--- config.mk ---
export PLATFORM = ihp-sg13g2
export DESIGN_NAME = if_id_fetch
export DESIGN_NICKNAME = d
export VERILOG_FILES = /design/src/rtl/if_id_fetch.sv
export SDC_FILE = /design/constraint.sdc
export NUM_CORES = 1
export LEC_CHECK = 0
export ABC_CLOCK_PERIOD_IN_PS = 3300
export BUFFER_PORTS_ARGS = -buffer_cell sg13g2_buf_2
export CORE_UTILIZATION = 54
export CTS_CLUSTER_DIAMETER = 60
export CTS_CLUSTER_SIZE = 6
export DETAILED_ROUTE_END_ITERATION = 16
export GPL_ROUTABILITY_DRIVEN = 0
export PLACE_DENSITY = 0.92
export SYNTH_ARGS = -nofsm -noshare
export SYNTH_HDL_FRONTEND = slang
export SYNTH_SLANG_ARGS = --single-unit
--- constraint.sdc ---
create_clock -name clk -period 3.3 [get_ports clk]
set_input_delay 0.495 -clock clk [delete_from_list [all_inputs] [get_ports clk]]
set_output_delay 0.495 -clock clk [all_outputs]
set_load 0.02 [all_outputs]
--- src/rtl/if_id_fetch.sv ---
// ---------------------------------------------------------------------------
// if_id_fetch
//   Instruction fetch stage plus the IF/ID pipeline register.
//
//   The PC drives the instruction memory address directly. A small FSM adds
//   one BOOT cycle after reset, which loads a bubble into IF/ID. After that
//   the FSM tracks whether the hazard unit is holding the PC (HOLD) or not
//   (RUN). A 16-bit saturating counter records the number of stalled cycles.
//
// Ports
//   clk            : sole clock, rising edge
//   rst_n          : asynchronous active-low reset
//   pc_write       : 1 = PC advances or redirects, 0 = PC holds
//   if_id_write    : 1 = IF/ID loads, 0 = IF/ID holds (wins over flush)
//   if_id_flush    : load a bubble instead of the fetched word
//   redirect_valid : taken branch/jump resolved in ID this cycle
//   redirect_pc    : target address used with redirect_valid
//   imem_addr      : instruction memory address (the PC)
//   imem_rdata     : combinational read data for imem_addr
//   if_id_instr    : registered instruction word sent to ID
//   if_id_pc4      : registered PC+4 of that instruction
//   if_id_valid    : IF/ID holds a real instruction
//   stall_cnt      : saturating count of pc_write=0 cycles in RUN/HOLD
//   fsm_state      : debug view of the FSM (0 BOOT, 1 RUN, 2 HOLD)
//
// Handshake: this stage has no valid/ready pair. The hazard unit owns flow
// control through pc_write and if_id_write. Each enable acts alone, with no
// cross-check. if_id_valid only marks bubbles, so ID must not treat it as a
// request that needs an acknowledgement.
// ---------------------------------------------------------------------------
module if_id_fetch #(
  parameter logic [31:0] RESET_PC = 32'h0000_0000,
  parameter logic [31:0] NOP_WORD = 32'h0000_0000
) (
  input  logic        clk,
  input  logic        rst_n,
  input  logic        pc_write,
  input  logic        if_id_write,
  input  logic        if_id_flush,
  input  logic        redirect_valid,
  input  logic [31:0] redirect_pc,
  output logic [31:0] imem_addr,
  input  logic [31:0] imem_rdata,
  output logic [31:0] if_id_instr,
  output logic [31:0] if_id_pc4,
  output logic        if_id_valid,
  output logic [15:0] stall_cnt,
  output logic [1:0]  fsm_state
);

  typedef enum logic [1:0] {
    BOOT = 2'd0,
    RUN  = 2'd1,
    HOLD = 2'd2
  } state_t;

  state_t      state;
  state_t      state_nxt;
  logic [31:0] pc;
  logic [31:0] pc_nxt;
  logic [31:0] pc_plus4;
  logic [31:0] instr_nxt;
  logic [31:0] pc4_nxt;
  logic        valid_nxt;
  logic [15:0] cnt_nxt;

  assign imem_addr = pc;
  assign pc_plus4  = pc + 32'd4;   // 32-bit modulo: FFFF_FFFC wraps to 0
  assign fsm_state = state;

  always_ff @(posedge clk or negedge rst_n) begin
    if (!rst_n) begin
      state       <= BOOT;
      pc          <= RESET_PC;
      if_id_instr <= NOP_WORD;
      if_id_pc4   <= 32'd0;
      if_id_valid <= 1'b0;
      stall_cnt   <= 16'd0;
    end else begin
      state       <= state_nxt;
      pc          <= pc_nxt;
      if_id_instr <= instr_nxt;
      if_id_pc4   <= pc4_nxt;
      if_id_valid <= valid_nxt;
      stall_cnt   <= cnt_nxt;
    end
  end

  always_comb begin
    state_nxt = state;
    pc_nxt    = pc;
    instr_nxt = if_id_instr;
    pc4_nxt   = if_id_pc4;
    valid_nxt = if_id_valid;
    cnt_nxt   = stall_cnt;

    case (state)
      BOOT: begin
        // The PC holds, so the first real fetch happens from RESET_PC.
        state_nxt = RUN;
        instr_nxt = NOP_WORD;
        pc4_nxt   = 32'd0;
        valid_nxt = 1'b0;
      end
      default: begin
        state_nxt = pc_write ? RUN : HOLD;

        if (pc_write) begin
          // The delay slot means a redirect only retargets the PC. The word
          // fetched this cycle still enters IF/ID.
          pc_nxt = redirect_valid ? redirect_pc : pc_plus4;
        end else if (stall_cnt != 16'hFFFF) begin
          // A stalled redirect is dropped; ID re-asserts it later.
          cnt_nxt = stall_cnt + 16'd1;
        end

        if (if_id_write) begin
          instr_nxt = if_id_flush ? NOP_WORD : imem_rdata;
          pc4_nxt   = pc_plus4;
          valid_nxt = !if_id_flush;
        end
      end
    endcase
  end

endmodule
--- ihp-sg13g2_excerpts/config.mk ---
# Excerpt of ihp-sg13g2/config.mk
# The design's config.mk overrides what is set with ?=.
export DONT_USE_CELLS += \
sg13g2_lgcp_1 \
sg13g2_sighold \
sg13g2_slgcp_1 \
sg13g2_dfrbp_2
export CORE_MARGIN ?= 17.5
export PLACE_DENSITY ?= 0.65
export MIN_ROUTING_LAYER    ?= Metal2
export MAX_ROUTING_LAYER    ?= Metal5
--- ihp-sg13g2_excerpts/tech.lef ---
# Excerpt of ihp-sg13g2/lef/sg13g2_tech.lef
LAYER Metal2
  TYPE ROUTING ;
  DIRECTION VERTICAL ;
  PITCH 0.48 ;
  WIDTH 0.20 ;
END Metal2
LAYER Metal3
  TYPE ROUTING ;
  DIRECTION HORIZONTAL ;
  PITCH 0.42 ;
  WIDTH 0.20 ;
END Metal3
LAYER Metal4
  TYPE ROUTING ;
  DIRECTION VERTICAL ;
  PITCH 0.48 ;
  WIDTH 0.20 ;
END Metal4
LAYER Metal5
  TYPE ROUTING ;
  DIRECTION HORIZONTAL ;
  PITCH 0.42 ;
  WIDTH 0.20 ;
END Metal5
# Excerpt of ihp-sg13g2/lef/sg13g2_stdcell.lef
SITE CoreSite
  CLASS CORE ;
  SIZE 0.48 BY 3.78 ;
END CoreSite
--- ihp-sg13g2_excerpts/setRC.tcl ---
# Excerpt of ihp-sg13g2/setRC.tcl
# Resistance in kohm and capacitance in pF, per um of wire. Final timing uses extracted values instead.
set_layer_rc -layer Metal2 -resistance 2.53519E-03 -capacitance 1.69121E-04
set_layer_rc -layer Metal3 -resistance 1.54329E-03 -capacitance 1.82832E-04
set_layer_rc -layer Metal4 -resistance 6.31424E-04 -capacitance 1.66454E-04
set_layer_rc -layer Metal5 -resistance 6.84051E-04 -capacitance 8.57431E-05
set_wire_rc -signal -resistance 2.07259E-03 -capacitance 1.73072E-04
set_wire_rc -clock -resistance 2.48603E-03 -capacitance 1.44812E-04
--- ihp-sg13g2_excerpts/cells.lib ---
/* Excerpt of the cell library that the flow read, with its values unchanged. Cells: for some kinds
   of gate, the type with the most total area after synthesis of the first run. Some cells of the
   worst setup path after layout of the first run are included. Some of that path's arcs have their
   delay table, with only the index points near the path's slews and loads. Further tables are
   examples, with their first few index points only. Other cells, attributes and tables are omitted.
   */
/* ihp-sg13g2/lib/sg13g2_stdcell_typ_1p20V_25C.lib */
library (sg13g2_stdcell_typ_1p20V_25C) {
  delay_model : table_lookup;
  capacitive_load_unit (1,pf);
  leakage_power_unit : "1pW";
  time_unit : "1ns";
  voltage_unit : "1V";
  nom_temperature : 25;
  nom_voltage : 1.2;
  operating_conditions (sg13g2_stdcell_typ_1p20V_25C) {
    process : 1;
    temperature : 25;
    voltage : 1.2;
  }
  lu_table_template (TIMING_DELAY_7x7ds1) {
    variable_1 : input_net_transition;
    variable_2 : total_output_net_capacitance;
  }
  power_lut_template (passive_POWER_7x1ds1) {
    variable_1 : input_transition_time;
  }
  cell (sg13g2_a22oi_1) {
    area : 10.8486;
    cell_leakage_power : 138.865;
    pin (Y) {
      direction : "output";
      function : "!((A1*A2)+(B1*B2))";
      max_capacitance : 0.3;
    }
    pin (A1) {
      direction : "input";
      capacitance : 0.00310361;
    }
    pin (A2) {
      direction : "input";
      capacitance : 0.00309569;
    }
    pin (B1) {
      direction : "input";
      capacitance : 0.00303787;
    }
    pin (B2) {
      direction : "input";
      capacitance : 0.00301539;
    }
  }
  cell (sg13g2_and4_1) {
    area : 14.5152;
    pin (X) {
      direction : "output";
      function : "(A*B*C*D)";
      max_capacitance : 0.3;
      timing () {
        related_pin : "B";
        timing_sense : positive_unate;
        timing_type : combinational;
        cell_rise (TIMING_DELAY_7x7ds1) {
          index_1 ("0.0966, 0.174");
          index_2 ("0.001, 0.0234, 0.039");
          values ( \
            "0.157046, 0.240545, 0.285983", \
            "0.18056, 0.26552, 0.311143" \
          );
        }
      }
    }
    pin (A) {
      direction : "input";
      capacitance : 0.00236977;
    }
    pin (B) {
      direction : "input";
      capacitance : 0.00249579;
    }
    pin (C) {
      direction : "input";
      capacitance : 0.00249119;
    }
    pin (D) {
      direction : "input";
      capacitance : 0.00249915;
    }
  }
  cell (sg13g2_buf_1) {
    area : 7.2576;
    pin (X) {
      direction : "output";
      function : "A";
      max_capacitance : 0.3;
      timing () {
        related_pin : "A";
        timing_sense : positive_unate;
        timing_type : combinational;
        cell_fall (TIMING_DELAY_7x7ds1) {
          index_1 ("0.0186, 0.0966, 0.174, 0.3294, 0.6408, 1.263");
          index_2 ("0.001, 0.0234, 0.039");
          values ( \
            "0.0526983, 0.107891, 0.142774", \
            "0.0854813, 0.142136, 0.177085", \
            "0.105421, 0.163464, 0.198522", \
            "0.132725, 0.194589, 0.229552", \
            "0.16867, 0.237272, 0.27227", \
            "0.212305, 0.292907, 0.329177" \
          );
        }
      }
    }
    pin (A) {
      direction : "input";
      capacitance : 0.00226339;
    }
  }
  cell (sg13g2_dfrbpq_1) {
    area : 48.9888;
    cell_leakage_power : 510.516;
    pin (Q) {
      direction : "output";
      function : "IQ";
      max_capacitance : 0.3;
      timing () {
        related_pin : "CLK";
        timing_sense : non_unate;
        timing_type : rising_edge;
        cell_rise (TIMING_DELAY_7x7ds1) {
          index_1 ("0.0186, 0.0966, 0.174");
          index_2 ("0.0234, 0.039");
          values ( \
            "0.221556, 0.264872", \
            "0.259702, 0.303134", \
            "0.28525, 0.328671" \
          );
        }
      }
    }
    pin (CLK) {
      direction : "input";
      capacitance : 0.00276968;
      internal_power () {
        rise_power (passive_POWER_7x1ds1) {
          index_1 ("0.0186, 0.0966, 0.174");
          values ( \
            "0.0110468, 0.0106605, 0.0106869" \
          );
        }
      }
    }
    pin (D) {
      direction : "input";
      capacitance : 0.00141962;
    }
    pin (RESET_B) {
      direction : "input";
      capacitance : 0.00508666;
    }
    ff (IQ,IQN) {
      clear : "RESET_B'";
      clocked_on : "CLK";
      next_state : "D";
    }
  }
  cell (sg13g2_nand4_1) {
    area : 10.8864;
    pin (Y) {
      direction : "output";
      function : "!(A*B*C*D)";
      max_capacitance : 0.3;
      timing () {
        related_pin : "B";
        timing_sense : negative_unate;
        timing_type : combinational;
        cell_fall (TIMING_DELAY_7x7ds1) {
          index_1 ("0.0966, 0.174");
          index_2 ("0.0234, 0.039");
          values ( \
            "0.281225, 0.404159", \
            "0.311595, 0.435433" \
          );
        }
      }
    }
    pin (A) {
      direction : "input";
      capacitance : 0.00287103;
    }
    pin (B) {
      direction : "input";
      capacitance : 0.00301034;
    }
    pin (C) {
      direction : "input";
      capacitance : 0.00302907;
    }
    pin (D) {
      direction : "input";
      capacitance : 0.00299934;
    }
  }
  cell (sg13g2_nor4_1) {
    area : 10.8864;
    pin (Y) {
      direction : "output";
      function : "!(A+B+C+D)";
      max_capacitance : 0.3;
      timing () {
        related_pin : "A";
        timing_sense : negative_unate;
        timing_type : combinational;
        cell_rise (TIMING_DELAY_7x7ds1) {
          index_1 ("0.0186, 0.0966, 0.174, 0.3294");
          index_2 ("0.001, 0.0234");
          values ( \
            "0.11587, 0.382602", \
            "0.141161, 0.408673", \
            "0.158012, 0.427982", \
            "0.18102, 0.462158" \
          );
        }
      }
      timing () {
        related_pin : "B";
        timing_sense : negative_unate;
        timing_type : combinational;
        cell_fall (TIMING_DELAY_7x7ds1) {
          index_1 ("0.174, 0.3294");
          index_2 ("0.001, 0.0234, 0.039");
          values ( \
            "0.0823981, 0.167724, 0.210465", \
            "0.109183, 0.224214, 0.277916" \
          );
        }
      }
    }
    pin (A) {
      direction : "input";
      capacitance : 0.00298675;
    }
    pin (B) {
      direction : "input";
      capacitance : 0.003003;
    }
    pin (C) {
      direction : "input";
      capacitance : 0.00297233;
    }
    pin (D) {
      direction : "input";
      capacitance : 0.00283259;
    }
  }
  cell (sg13g2_o21ai_1) {
    area : 9.072;
    cell_leakage_power : 126.64;
    pin (Y) {
      direction : "output";
      function : "!((A1+A2)*B1)";
      max_capacitance : 0.3;
    }
    pin (A1) {
      direction : "input";
      capacitance : 0.00337155;
    }
    pin (A2) {
      direction : "input";
      capacitance : 0.0033406;
    }
    pin (B1) {
      direction : "input";
      capacitance : 0.00320963;
    }
  }
}
Use of the excerpt's cells after synthesis of the first run.
Instances and area: dfrbpq_1 (number 115, total area 5633.7 um^2); o21ai_1 (number 57, total area 517.1 um^2); a22oi_1 (number 43, total area 466.5 um^2); nand4_1 (number 34, total area 370.1 um^2); buf_1 (number 45, total area 326.6 um^2); and4_1 (number 10, total area 145.2 um^2); nor4_1 (number 7, total area 76.2 um^2); other types (21) (number 364, total area 3238.7 um^2); total (number 675, total area 10774.1 um^2).

Cell delays on the worst setup path of the routed design of the first run. Extracted parasitics: loads include the wires, and delays are computed at the effective capacitance, not at the whole load.

Path kind: register to register. Launch clock arrival: 0.3552 ns.

Arc by arc: dfrbpq_1 (timing arc CLK to Q, edges rise to rise, wire delay to the input 0.0000 ns, input transition 0.0234 ns, output load 0.0361 pF, arc delay 0.2587 ns, output arrival 0.6140 ns); and4_1 (timing arc B to X, edges rise to rise, wire delay to the input 0.0004 ns, input transition 0.1515 ns, output load 0.0339 pF, arc delay 0.2886 ns, output arrival 0.9030 ns); nand4_1 (timing arc B to Y, edges rise to fall, wire delay to the input 0.0006 ns, input transition 0.1542 ns, output load 0.0366 pF, arc delay 0.4080 ns, output arrival 1.3116 ns); buf_1 (timing arc A to X, edges fall to fall, wire delay to the input 0.0008 ns, input transition 0.4200 ns, output load 0.0262 pF, arc delay 0.2131 ns, output arrival 1.5255 ns); buf_1 (timing arc A to X, edges fall to fall, wire delay to the input 0.0004 ns, input transition 0.0918 ns, output load 0.0320 pF, arc delay 0.1591 ns, output arrival 1.6850 ns); nor4_1 (timing arc A to Y, edges fall to rise, wire delay to the input 0.0002 ns, input transition 0.1050 ns, output load 0.0097 pF, arc delay 0.2469 ns, output arrival 1.9321 ns); nor4_1 (timing arc B to Y, edges rise to fall, wire delay to the input 0.0001 ns, input transition 0.2222 ns, output load 0.0058 pF, arc delay 0.1110 ns, output arrival 2.0432 ns).

Data arrival time: 2.0433 ns. Data required time: 3.5237 ns. Slack: 1.4804 ns.

==> results, run 1 <==
- The clock period minus worst slack is between 1.5 and 2 ns.
- Summing every instance area after synthesis gives about 11000 um^2.
- Counting tap cells, the placed design contains a total of 870 instances.
- TritonCTS built the clock tree.
- The total of endpoints with negative setup slack in the final report is 0.
- The leakage power of the design is 462 nW.
- After routing, the total negative slack on setup checks comes to 0 ns.
- The number of nets with antenna violations after detailed routing is 0.
- The total clock sinks is 115.
- The number of warnings printed during yosys synthesis is 1.
- The routed layout has around 6000 vias.
- The region available for standard cell placement spans about 20000 um^2.
- The most common cell after layout, fill and taps aside is sg13g2_buf_2.
- At the end of the flow, the number of nets in the layout was 991.
- The remaining routing DRC violations is 0.
- By startpoint and endpoint, the worst setup path is classified as reg -> reg.
- The measured slew at the worst slew-check pin is 0.427 ns.
- The count of instances resized after the clock tree is built is 0.
- Entering global routing, the biggest net connects 17 pins.
- Across the run, the number of max-cap violations was 0.
- The die covers 31100 um^2.
- The later pin in the worst-skew pair is clocked with a latency of 0.36 ns.
- Relative to the synthesized area, the layout overhead comes to 30.5%.
- After global routing the overflow that remains totals 0.
- The mean post-synth cell area is 16.0 um^2.
- Buffers added to address setup during post-CTS repair amount to 0.
- The number of different library cells in the post-synthesis netlist is 28.
- In this run the tightest slew margin relative to its limit is slightly above 80%.
- The first-iteration detailed-routing DRC count is 628.
- For this run, the leading register cell type out of synthesis is sg13g2_dfrbpq_1.
- The number of nets handed over by synthesis was between 700 and 800.
- The HPWL after detailed placement is 19.8 mm.
- 185 I/O pins were placed.
- The die height is 176 um.
- The maximum operating frequency is 0.550 GHz.
- The via-per-instance ratio is between 6 and 7.
- The clock input transition at the sequential cells of the worst setup and hold paths is approximately 0.02 ns.
- For this design, the CTS-stage hold fixing added 0 buffers.
- The initial antenna violation count was 0.
- Setup repair after global routing left no endpoint under its margin.
- The classification of the worst-slack hold path is reg -> reg.
- The number of max-fanout violations in the final report is 1.
- The launching element type of the critical path is a flip-flop.
- The highest ir drop seen on vdd is 4.39 mV.
- In this run the worst path has a maximum fanout of 8.
- The run finished, with violations left.
- Row generation in the floorplan step produced 37 rows.
- During placement, the flow inserted port buffers numbering 184.
- The global router's overall resource usage is between 10% and 20%.
- Summing all multi-input logic gate instances after layout gives 4300 um^2.
- For the worst setup path, the data required time is 3.52 ns.
- The level count of the clock H-tree is 5.
- The repair_antennas step left the layout with diodes totalling 0.
- The starting density of the core is 54.8%.
- The tightest hold path in the finished design has a slack of about 0.28 ns.
- The number of global-route vias before repair was roughly 5700.
- The final standard cell count with taps included and fillers excluded is 932.
- Counting flops and latches in the post-synthesis netlist gives 115.
- CTS placed an instance of sg13g2_buf_8 at the clock tree root.
- The first TritonRoute pass finished after 5 iterations.
- The worst setup path is captured at a flip-flop.
- The checks that failed: fanout limit.
- The worst slack after detailed placement is 1.45 ns.
- No sink is reached through more buffers than the 3 on the longest clock path.
- The sequential standard cell area is 5630 um^2.
- For the worst setup path, the data arrival time is 2.04 ns.
- The flow inserted 0 tap cells.
- The final clock period utilization by the worst path is between 50 and 60%.
- Power spread over the standard cell area amounts to 360 nW/um^2.
- The number of slew-limit violations in the final report is 0.
- In the layout the commonest cells are sg13g2_buf_2 (184), sg13g2_dfrbpq_1 (115), sg13g2_inv_1 (75), sg13g2_buf_1 (75), sg13g2_nand2_1 (63).
- Setup slack on the critical path of the routed design comes to about 1.5 ns.
- The setup check on the worst reg-to-reg path leaves a slack of 1.48 ns.
- Synthesis produced a netlist whose cell count is 675.
- Clock skew on the completed layout was measured at 0.00503 ns.
- After detailed routing, the average wire length per cell comes to 28.5 um.
- The wire length of the first global-routing pass is 40.2 mm.
- Counting the buffers created by CTS gives 49.
- In the final layout, the share of cells above drive strength 1 is 25.2%.
- The fraction of the yosys area taken by sequential cells is 52.3%.
- In this run the horizontal extent of the chip is 176 um.
- Fill cells in the final layout number 880.
- The number of failing hold endpoints at the final stage is 0.
- For this block, the routed nets add up to 26.5 mm of wire.
==> worst max-delay path, cell delays in order, from the launching register on <==
cell and delay [ns]:
sg13g2_dfrbpq_1 0.26, sg13g2_and4_1 0.29, sg13g2_nand4_1 0.41, sg13g2_buf_1 0.21
sg13g2_buf_1 0.16, sg13g2_nor4_1 0.25, sg13g2_nor4_1 0.11
==> power breakdown <==
| group | internal (mW) | switching (mW) |
|---|---|---|
| registers | 2.17 | 0.153 |
| logic | 0.278 | 0.446 |
| clock network | 1.44 | 0.568 |
| total | 3.90 | 1.17 |
==> synthesized netlist by cell type (8+ instances only) <==
master / count / area share [%]
sg13g2_nor3_1: 15 / 1.3
sg13g2_dfrbpq_1: 115 / 52
sg13g2_nand4_1: 34 / 3.4
sg13g2_xnor2_1: 12 / 1.6
sg13g2_a21oi_1: 17 / 1.4
sg13g2_a21o_1: 9 / 1.1
sg13g2_inv_1: 62 / 3.1
sg13g2_and3_1: 8 / 0.94
sg13g2_nand2_1: 63 / 4.2
sg13g2_and2_1: 8 / 0.67
sg13g2_o21ai_1: 57 / 4.8
sg13g2_nor2_1: 49 / 3.3
sg13g2_and4_1: 10 / 1.3
sg13g2_or4_1: 15 / 2.0
sg13g2_nand3_1: 50 / 4.2
sg13g2_a22oi_1: 43 / 4.3
sg13g2_buf_1: 45 / 3.0
sg13g2_buf_2: 18 / 1.5
==> metal layers <==
metal	global-route usage [%]	up-vias	share of wire [%]	wire [um]
Metal1	-	2955	-	-
Metal2	31.2	2774	55	14600
Metal3	15.5	274	39	10500
Metal4	0.131	2	5.6	1480
Metal5	0	-	0.030	8
==> registers in the layout, indices dropped and copies added (netlist names) <==
signal / flops
if_id_instr: 32
if_id_pc4: 32
imem_addr: 32
stall_cnt: 16
fsm_state: 2
if_id_valid: 1
==> metrics by stage <==
| step | total power [mW] | util (%) | cell area (um^2) |
|---|---|---|---|
| 5_1_grt | 5.24 | 71.5 | 14100 |
| 2_1_floorplan | 2.72 | - | 10800 |
| 3_3_place_gp | 3.02 | 63.5 | 12500 |
| 3_5_place_dp | 3.05 | 63.5 | 12500 |
| 6_report | 5.06 | 71.5 | 14100 |
| 4_1_cts | 5.07 | 71.5 | 14100 |
==> cells by family (layout without fill, tap and decap cells) <==
kind of cell,count (synthesis),count (layout),share of synthesized area [%]
simple gates,279,279,24.1
compound gates,130,130,12.2
buf+inv,126,383,7.81
flops,115,115,52.3
xor+xnor,18,18,2.43
mux,7,7,1.18
==> layout make-up <==
cell class | count | share of cell area (%)
timing repair buffer | 259 | 15.7
multi-input combinational | 434 | 30.6
clock buffer | 49 | 10.7
inverter | 62 | 2.40
clock inverter | 13 | 0.503
sequential | 115 | 40.1
==> path summary, 6_finish.rpt <==
| path | cells after the start | from | to |
|---|---|---|---|
| min reg2reg | 2 | if_id_pc4[7] | if_id_pc4[7] |
| max reg2reg | 6 | imem_addr[3] | imem_addr[31] |
| min | 2 | if_id_pc4[7] | if_id_pc4[7] |
| min in group asynchronous | 1 | rst_n | stall_cnt[14] |
| max in group asynchronous | 5 | rst_n | if_id_pc4[10] |
| max | 6 | imem_addr[3] | imem_addr[31] |
Note: power is estimated with default switching activity, not from simulation.
==> run 2, diff against run 1 <==
==> config.mk (replaced) <==
export PLATFORM = ihp-sg13g2
export DESIGN_NAME = if_id_fetch
export DESIGN_NICKNAME = d
export VERILOG_FILES = /design/src/rtl/if_id_fetch.sv
export SDC_FILE = /design/constraint.sdc
export NUM_CORES = 1
export LEC_CHECK = 0
export ABC_CLOCK_PERIOD_IN_PS = 1600
export BUFFER_PORTS_ARGS = -buffer_cell sg13g2_buf_2
export CORE_UTILIZATION = 48
export CTS_CLUSTER_DIAMETER = 60
export CTS_CLUSTER_SIZE = 6
export DETAILED_ROUTE_END_ITERATION = 16
export GPL_ROUTABILITY_DRIVEN = 0
export PLACE_DENSITY = 0.87
export SYNTH_ARGS = -nofsm -noshare
export SYNTH_HDL_FRONTEND = slang
export SYNTH_SLANG_ARGS = --single-unit
==> constraint.sdc (replaced) <==
create_clock -name clk -period 1.6 [get_ports clk]
set_input_delay 0.24 -clock clk [delete_from_list [all_inputs] [get_ports clk]]
set_output_delay 0.24 -clock clk [all_outputs]
set_load 0.02 [all_outputs]
==> results, run 2 (synthesis gave the netlist of run 1 again) <==
- The data required time at the worst endpoint came to 1.84 ns (-1.68 ns).
- Leaving out fill and tap cells, the most frequent cells in the layout are sg13g2_buf_2 (188), sg13g2_dfrbpq_1 (115), sg13g2_buf_1 (87).
- The worst max-slew margin expressed relative to the limit is 80.3% (-2.7 points).
- The top-level I/O count was 185 (unchanged).
- The global router's overall resource usage was 10.3% (-0.93 points).
- The final clock period utilization by the worst path is 89.7% (+35 points).
- The clock input transition at the sequential cells of the worst setup and hold paths is 0.02 ns (about the same).
- The clock tree buffer depth is 3 (unchanged).
- The startpoint of the worst setup timing path is imem_addr[3].
- The worst hold slack after final layout is 0.0591 ns (-0.218 ns).
- TritonCTS built the clock tree.
- Setup repair after global routing left no endpoint under its margin.
- The element type at the critical path end is a flip-flop.
- The total of fill cells in the finished design is 1112 (+26%).
- The via-per-instance ratio is 6.20 (-3.8%).
- The number of hold-repair buffers added at the cts stage is 0 (unchanged).
- The overall die area is 34200 um^2 (+10%).
- The number of rows in the core area is 39 (+5.4%).
- The number of nets in the layout is 1008 (+1.7%).
- The measured slew at the worst slew-check pin is 0.493 ns (+0.0665 ns).
- The endpoint identified for the worst register-to-register timing path is if_id_pc4[22].
- The setup skew after layout was 0.00652 ns (+0.00149 ns).
- The initial antenna violation count is 0 (unchanged).
- The global-route congestion overflow total is 0 (unchanged).
- The proportion of layout cells with a drive suffix above 1 is 25.3% (+0.075 points).
- The checks that failed: fanout limit.
- The total chip power is 10.4 mW (+110%).
- The starting density of the core was 49.0% (-5.8 points).
- The number of cells on the worst reg-to-reg path is 6 (unchanged).
- The number of nets with antenna violations after detailed routing is 0 (unchanged).
- The number of slew-limit violations in the final report is 0 (unchanged).
- The post-CTS repair timing setup buffer count is 0 (unchanged).
- The setup slack of the worst register-to-register path came to 0.17 ns (-1.32 ns).
- The critical path class is reg -> reg.
- The total clock sinks is 115 (unchanged).
- The overall via count from detail_route came to 5885 (-2.0%).
- The number of global-route vias before repair was 5685 (-0.46%).
- The total of endpoints with negative setup slack in the final report is 0 (unchanged).
- The cell at the root of the clock tree is sg13g2_buf_8.
- The number of tap cells added at floorplan was 0 (unchanged).
- The final antenna diode count is 0 (unchanged).
- The HPWL after detailed placement is 20.4 mm (+3.1%).
- The average wire per standard cell is 28.1 um (-1.2%).
- The top fanout value on the critical path came to 8 (unchanged).
- The worst flop-to-flop path startpoint is imem_addr[3].
- The number of failing hold endpoints at the final stage came to 0 (unchanged).
- The clock period minus worst slack came to 1.43 ns (-0.385 ns).
- The highest ir drop seen on vdd came to 17.8 mV (+310%).
- The total non-filler cell area in the finished layout is 14200 um^2 (+0.98%).
- The power density relative to cell area is 735 nW/um^2 (+100%).
- The count of instances resized after the clock tree is built came to 0 (unchanged).
- STA classifies the critical path startpoint as a flip-flop.
- The wire length of the first global-routing pass is 40.1 mm (-0.13%).
- In this run the worst setup path terminates at if_id_pc4[22].
- The number of max-cap violations is 0 (unchanged).
- Walking the worst path, the cells encountered are and4_1 -> nand4_1 -> buf_1 -> buf_1 -> or4_1 -> nand3_1.
- The worst path arrival time came to 1.68 ns (-0.36 ns).
- The leakage power of the design was 593 nW (+28%).
- The level count of the clock H-tree came to 5 (unchanged).
- The post-layout utilization of the core is 64.5% (-7.0 points).
- The cell with the largest stage delay on the worst path is sg13g2_and4_1.
- The total negative slack is 0 ns (unchanged).
- The maximum operating frequency was 0.697 GHz (+27%).
- The post-detailed-routing wire length is 26.7 mm (+0.57%).
- The floorplan die width was 185 um (+4.9%).
- The remaining routing DRC violations is 0 (unchanged).
- The clock latency of the later-clocked register in the worst-skew pair is 0.36 ns (about the same).
- The stage delay of the slowest cell on the critical path is 0.27 ns (-0.14 ns).
- The placed instance area is 12600 um^2 (+1.1%).
- The number of I/O port buffers is 184 (unchanged).
- The number of max-fanout violations in the final report is 1 (unchanged).
- The die height is 185 um (+4.9%).
- Compared with the post-synthesis result, the final layout area differs by 31.8%.
- The run finished, with violations left.
- The most numerous cell type found on the critical path is sg13g2_buf_1.
- The floorplan core area came to 22000 um^2 (+12%).
- The maximum number of pins on one net before global-route repair is 17 (unchanged).
- The library cell used most frequently in the layout, excluding fill and tap cells, is sg13g2_buf_2.
- The first-iteration detailed-routing DRC count was 479 (-24%).
- The iteration count of the initial detailed-routing pass came to 4 (-1).
- The tightest min-delay check is of the in -> reg type.
- The TritonCTS buffer count is 49 (unchanged).
-- run 2: cell count changes in the layout (fill, tap and decap cells not counted) --
cell          previous run  this run
sg13g2_buf_1            75        87
sg13g2_buf_2           184       188
sg13g2_buf_4             0         1
-- run 2: worst max-delay path, delay by kind of cell (launching register included) --
family | cells | cell delay, ns
buffers and inverters | 2 | 0.37
DFF | 1 | 0.26
and+or+nand+nor | 4 | 0.68
-- run 2: metrics by stage --
stage	cells	worst slack, ns
2_1_floorplan	675	0.324
3_3_place_gp	887	0.202
3_5_place_dp	887	0.191
4_1_cts	949	0.173
5_1_grt	949	0.0193
6_report	949	0.165
-- run 2: how the worst min path moves through the flow --
stage | start | endpoint | slack, ns | depth (start not counted)
finish | imem_rdata[10] | if_id_instr[10] | 0.06 | 3
global route | imem_rdata[10] | if_id_instr[10] | 0.03 | 3
CTS | imem_rdata[10] | if_id_instr[10] | 0.03 | 3
detailed placement | if_id_pc4[2] | if_id_pc4[2] | 0.28 | 2
global placement | if_id_pc4[8] | if_id_pc4[8] | 0.27 | 2
floorplan | if_id_pc4[3] | if_id_pc4[3] | 0.32 | 2
-- run 2: layer usage --
layer   track usage [%]  routed length (um)  up-vias
Metal5                0                   0        -
Metal4            0.408                1210        0
Metal3             15.0               11000      199
Metal2             27.3               14500     2705
Metal1                -                   -     2981
-- run 2: layout make-up --
class	count	area (um^2)	share of cell area (%)
Clock buffer	49	1500	10.6
Clock inverter	13	70.8	0.498
Inverter	62	337	2.38
Multi-Input combinational cell	434	4300	30.3
Sequential cell	115	5630	39.7
Timing Repair Buffer	276	2350	16.6
-- run 2: report_power, final --
group          total (mW)  switching (mW)  internal, mW
Combinational        1.51           0.924         0.583
Clock                4.15            1.17          2.98
Sequential           4.78           0.299          4.48
==> run 3, diff against run 2 <==
==> config.mk (replaced) <==
export PLATFORM = ihp-sg13g2
export DESIGN_NAME = if_id_fetch
export DESIGN_NICKNAME = d
export VERILOG_FILES = /design/src/rtl/if_id_fetch.sv
export SDC_FILE = /design/constraint.sdc
export NUM_CORES = 1
export LEC_CHECK = 0
export ABC_CLOCK_PERIOD_IN_PS = 1400
export BUFFER_PORTS_ARGS = -buffer_cell sg13g2_buf_2
export CORE_MARGIN = 25
export CORE_UTILIZATION = 53
export CTS_CLUSTER_DIAMETER = 60
export CTS_CLUSTER_SIZE = 6
export DETAILED_ROUTE_END_ITERATION = 16
export GPL_ROUTABILITY_DRIVEN = 0
export PLACE_DENSITY = 0.91
export SYNTH_ARGS = -nofsm -noshare
export SYNTH_HDL_FRONTEND = slang
export SYNTH_SLANG_ARGS = --single-unit
==> constraint.sdc (replaced) <==
create_clock -name clk -period 1.4 [get_ports clk]
set_input_delay 0.21 -clock clk [delete_from_list [all_inputs] [get_ports clk]]
set_output_delay 0.21 -clock clk [all_outputs]
set_load 0.02 [all_outputs]
==> results, run 3 (synthesis gave the netlist of run 1 again) <==
- The critical path class is reg -> reg.
- The level count of the clock H-tree was 5 (unchanged).
- The leakage power of the design is 464 nW (-22%).
- The post-layout utilization of the core is 72.5% (+8.0 points).
- The wire length of the first global-routing pass is 41.4 mm (+3.2%).
- The via-per-instance ratio is 6.23 (+0.44%).
- The TritonCTS buffer count is 49 (unchanged).
- The measured slew at the worst slew-check pin is 0.422 ns (-0.0709 ns).
- The starting density of the core is 54.2% (+5.3 points).
- The top-level I/O count was 185 (unchanged).
- The maximum operating frequency is 0.768 GHz (+10%).
- The number of tap cells added at floorplan came to 0 (unchanged).
- The library cell used most frequently in the layout, excluding fill and tap cells, is sg13g2_buf_2.
- The largest individual stage delay along the critical path comes from the cell sg13g2_and4_2.
- The global router's overall resource usage is 9.77% (-0.57 points).
- The classification of the worst-slack hold path is in -> reg.
- The global-route congestion overflow total is 0 (unchanged).
- The post-detailed-routing wire length is 28.1 mm (+5.2%).
- The iteration count of the initial detailed-routing pass is 5 (+1).
- The remaining routing DRC violations is 0 (unchanged).
- The floorplan die width was 193 um (+4.2%).
- The overall die area is 37100 um^2 (+8.6%).
- The floorplan core area is 19900 um^2 (-9.7%).
- Leaving out fill and tap cells, the most frequent cells in the layout are sg13g2_buf_2 (198), sg13g2_dfrbpq_1 (115), sg13g2_buf_1 (81).
- The stage delay of the slowest cell on the critical path is 0.24 ns (-0.03 ns).
- Walking the worst path, the cells encountered are and4_2 -> nand4_1 -> buf_2 -> buf_4 -> buf_1 -> o21ai_1 -> nand4_1.
- The clock latency of the later-clocked register in the worst-skew pair is 0.36 ns (about the same).
- The flow ran to the end, but the final reports show violations.
- The source of the worst hold timing path is imem_rdata[8].
- The setup skew after layout is 0.00704 ns (+0.000517 ns).
- The final reports fail on fanout limit.
- The worst max-slew margin expressed relative to the limit is 83.2% (+2.8 points).
- The worst path arrival time is 1.52 ns (-0.16 ns).
- The die height came to 193 um (+4.2%).
- The number of failing hold endpoints at the final stage is 0 (unchanged).
- The clock period minus worst slack is 1.30 ns (-0.132 ns).
- The number of nets in the layout is 1021 (+1.3%).
- The cell at the root of the clock tree is sg13g2_buf_8.
- The number of nets with antenna violations after detailed routing is 0 (unchanged).
- The first-iteration detailed-routing DRC count is 465 (-2.9%).
- The proportion of layout cells with a drive suffix above 1 came to 27.0% (+1.7 points).
- The data required time at the worst endpoint is 1.62 ns (-0.22 ns).
- The maximum number of pins on one net before global-route repair came to 17 (unchanged).
- The number of slew-limit violations in the final report was 0 (unchanged).
- The total of endpoints with negative setup slack in the final report is 0 (unchanged).
- Counting stages on the worst path, the most repeated cell is sg13g2_nand4_1.
- The overall via count from detail_route is 5992 (+1.8%).
- In this run the worst setup path begins at imem_addr[2].
- The top fanout value on the critical path is 8 (unchanged).
- TritonCTS built the clock tree.
- The number of max-fanout violations in the final report is 1 (unchanged).
- The clock tree buffer depth is 3 (unchanged).
- The element type at the critical path end is a flip-flop.
- The average wire per standard cell is 29.2 um (+3.8%).
- The number of I/O port buffers is 184 (unchanged).
- The number of global-route vias before repair was 5800 (+2.0%).
- The final clock period utilization by the worst path came to 93.1% (+3.4 points).
- The number of max-cap violations is 0 (unchanged).
- The number of rows in the core area is 37 (-5.1%).
- The final antenna diode count was 0 (unchanged).
- Relative to the synthesized area, the layout overhead comes to 33.7%.
- The worst hold slack after final layout came to 0.0287 ns (-0.0305 ns).
- Setup repair after global routing left no endpoint under its margin.
- The HPWL after detailed placement is 21.5 mm (+5.2%).
- The highest ir drop seen on vdd came to 13.0 mV (-27%).
- The total negative slack is 0 ns (unchanged).
- The worst flop-to-flop path startpoint is imem_addr[2].
- The initial antenna violation count is 0 (unchanged).
- The total clock sinks was 115 (unchanged).
- STA classifies the critical path startpoint as a flip-flop.
- The clock input transition at the sequential cells of the worst setup and hold paths is 0.02 ns (about the same).
- The power density relative to cell area came to 832 nW/um^2 (+13%).
-- run 3: where the power goes --
group | switching (mW) | internal, mW | total (mW)
Clock | 1.35 | 3.41 | 4.76
Sequential | 0.310 | 5.12 | 5.43
Combinational | 1.11 | 0.697 | 1.80
-- run 3: metrics by stage --
step,power [mW],instance area [um^2],setup slack (ns),instances
after floorplan,6.41,10800,0.124,675
after global placement,7.19,12800,0.0714,897
after detailed placement,7.25,12800,0.0150,897
after CTS,12.0,14400,0.00937,959
after global routing,12.4,14400,0.0107,962
final,12.0,14400,0.0973,962
-- run 3: path summary, 6_finish.rpt --
path                                   to  cells past startpoint  slack (ns)
max                         imem_addr[20]                      7         0.1
max in group asynchronous   imem_addr[25]                      3        0.87
max reg2reg                 imem_addr[20]                      7         0.1
min in group asynchronous  if_id_instr[9]                      1        0.13
min                        if_id_instr[8]                      3        0.03
min reg2reg                  if_id_pc4[7]                      2        0.28
-- run 3: final cells by class --
class | instances | area, um^2
clock buffers | 49 | 1500
repair buffers | 289 | 2560
fillers | 865 | 5460
clock inverters | 13 | 70.8
flip-flops and latches | 115 | 5630
inverters | 62 | 337
multi-input cells | 434 | 4300
-- run 3: repair_timing --
action	CTS	global route
setup buffers	0	1
hold endpoints to repair	0	2
pin swaps	1	1
gates resized for setup	0	4
hold buffers	0	2
setup endpoints to repair	1	19
cloned	0	0
-- run 3: routing by layer --
layer / vias up / track usage, % / routed length [um]
Metal1: 3012 / - / -
Metal3: 212 / 14.0 / 11400
Metal4: 2 / 0.327 / 1190
Metal5: - / 0 / 4
Metal2: 2766 / 26.2 / 15500
-- run 3: critical path: cells and delay by family, from the launching register on --
kind	cells	cell delay, ns
buffers and inverters	3	0.35
DFF	1	0.23
and+or+nand+nor	3	0.46
AOI/OAI and AO/OA	1	0.12
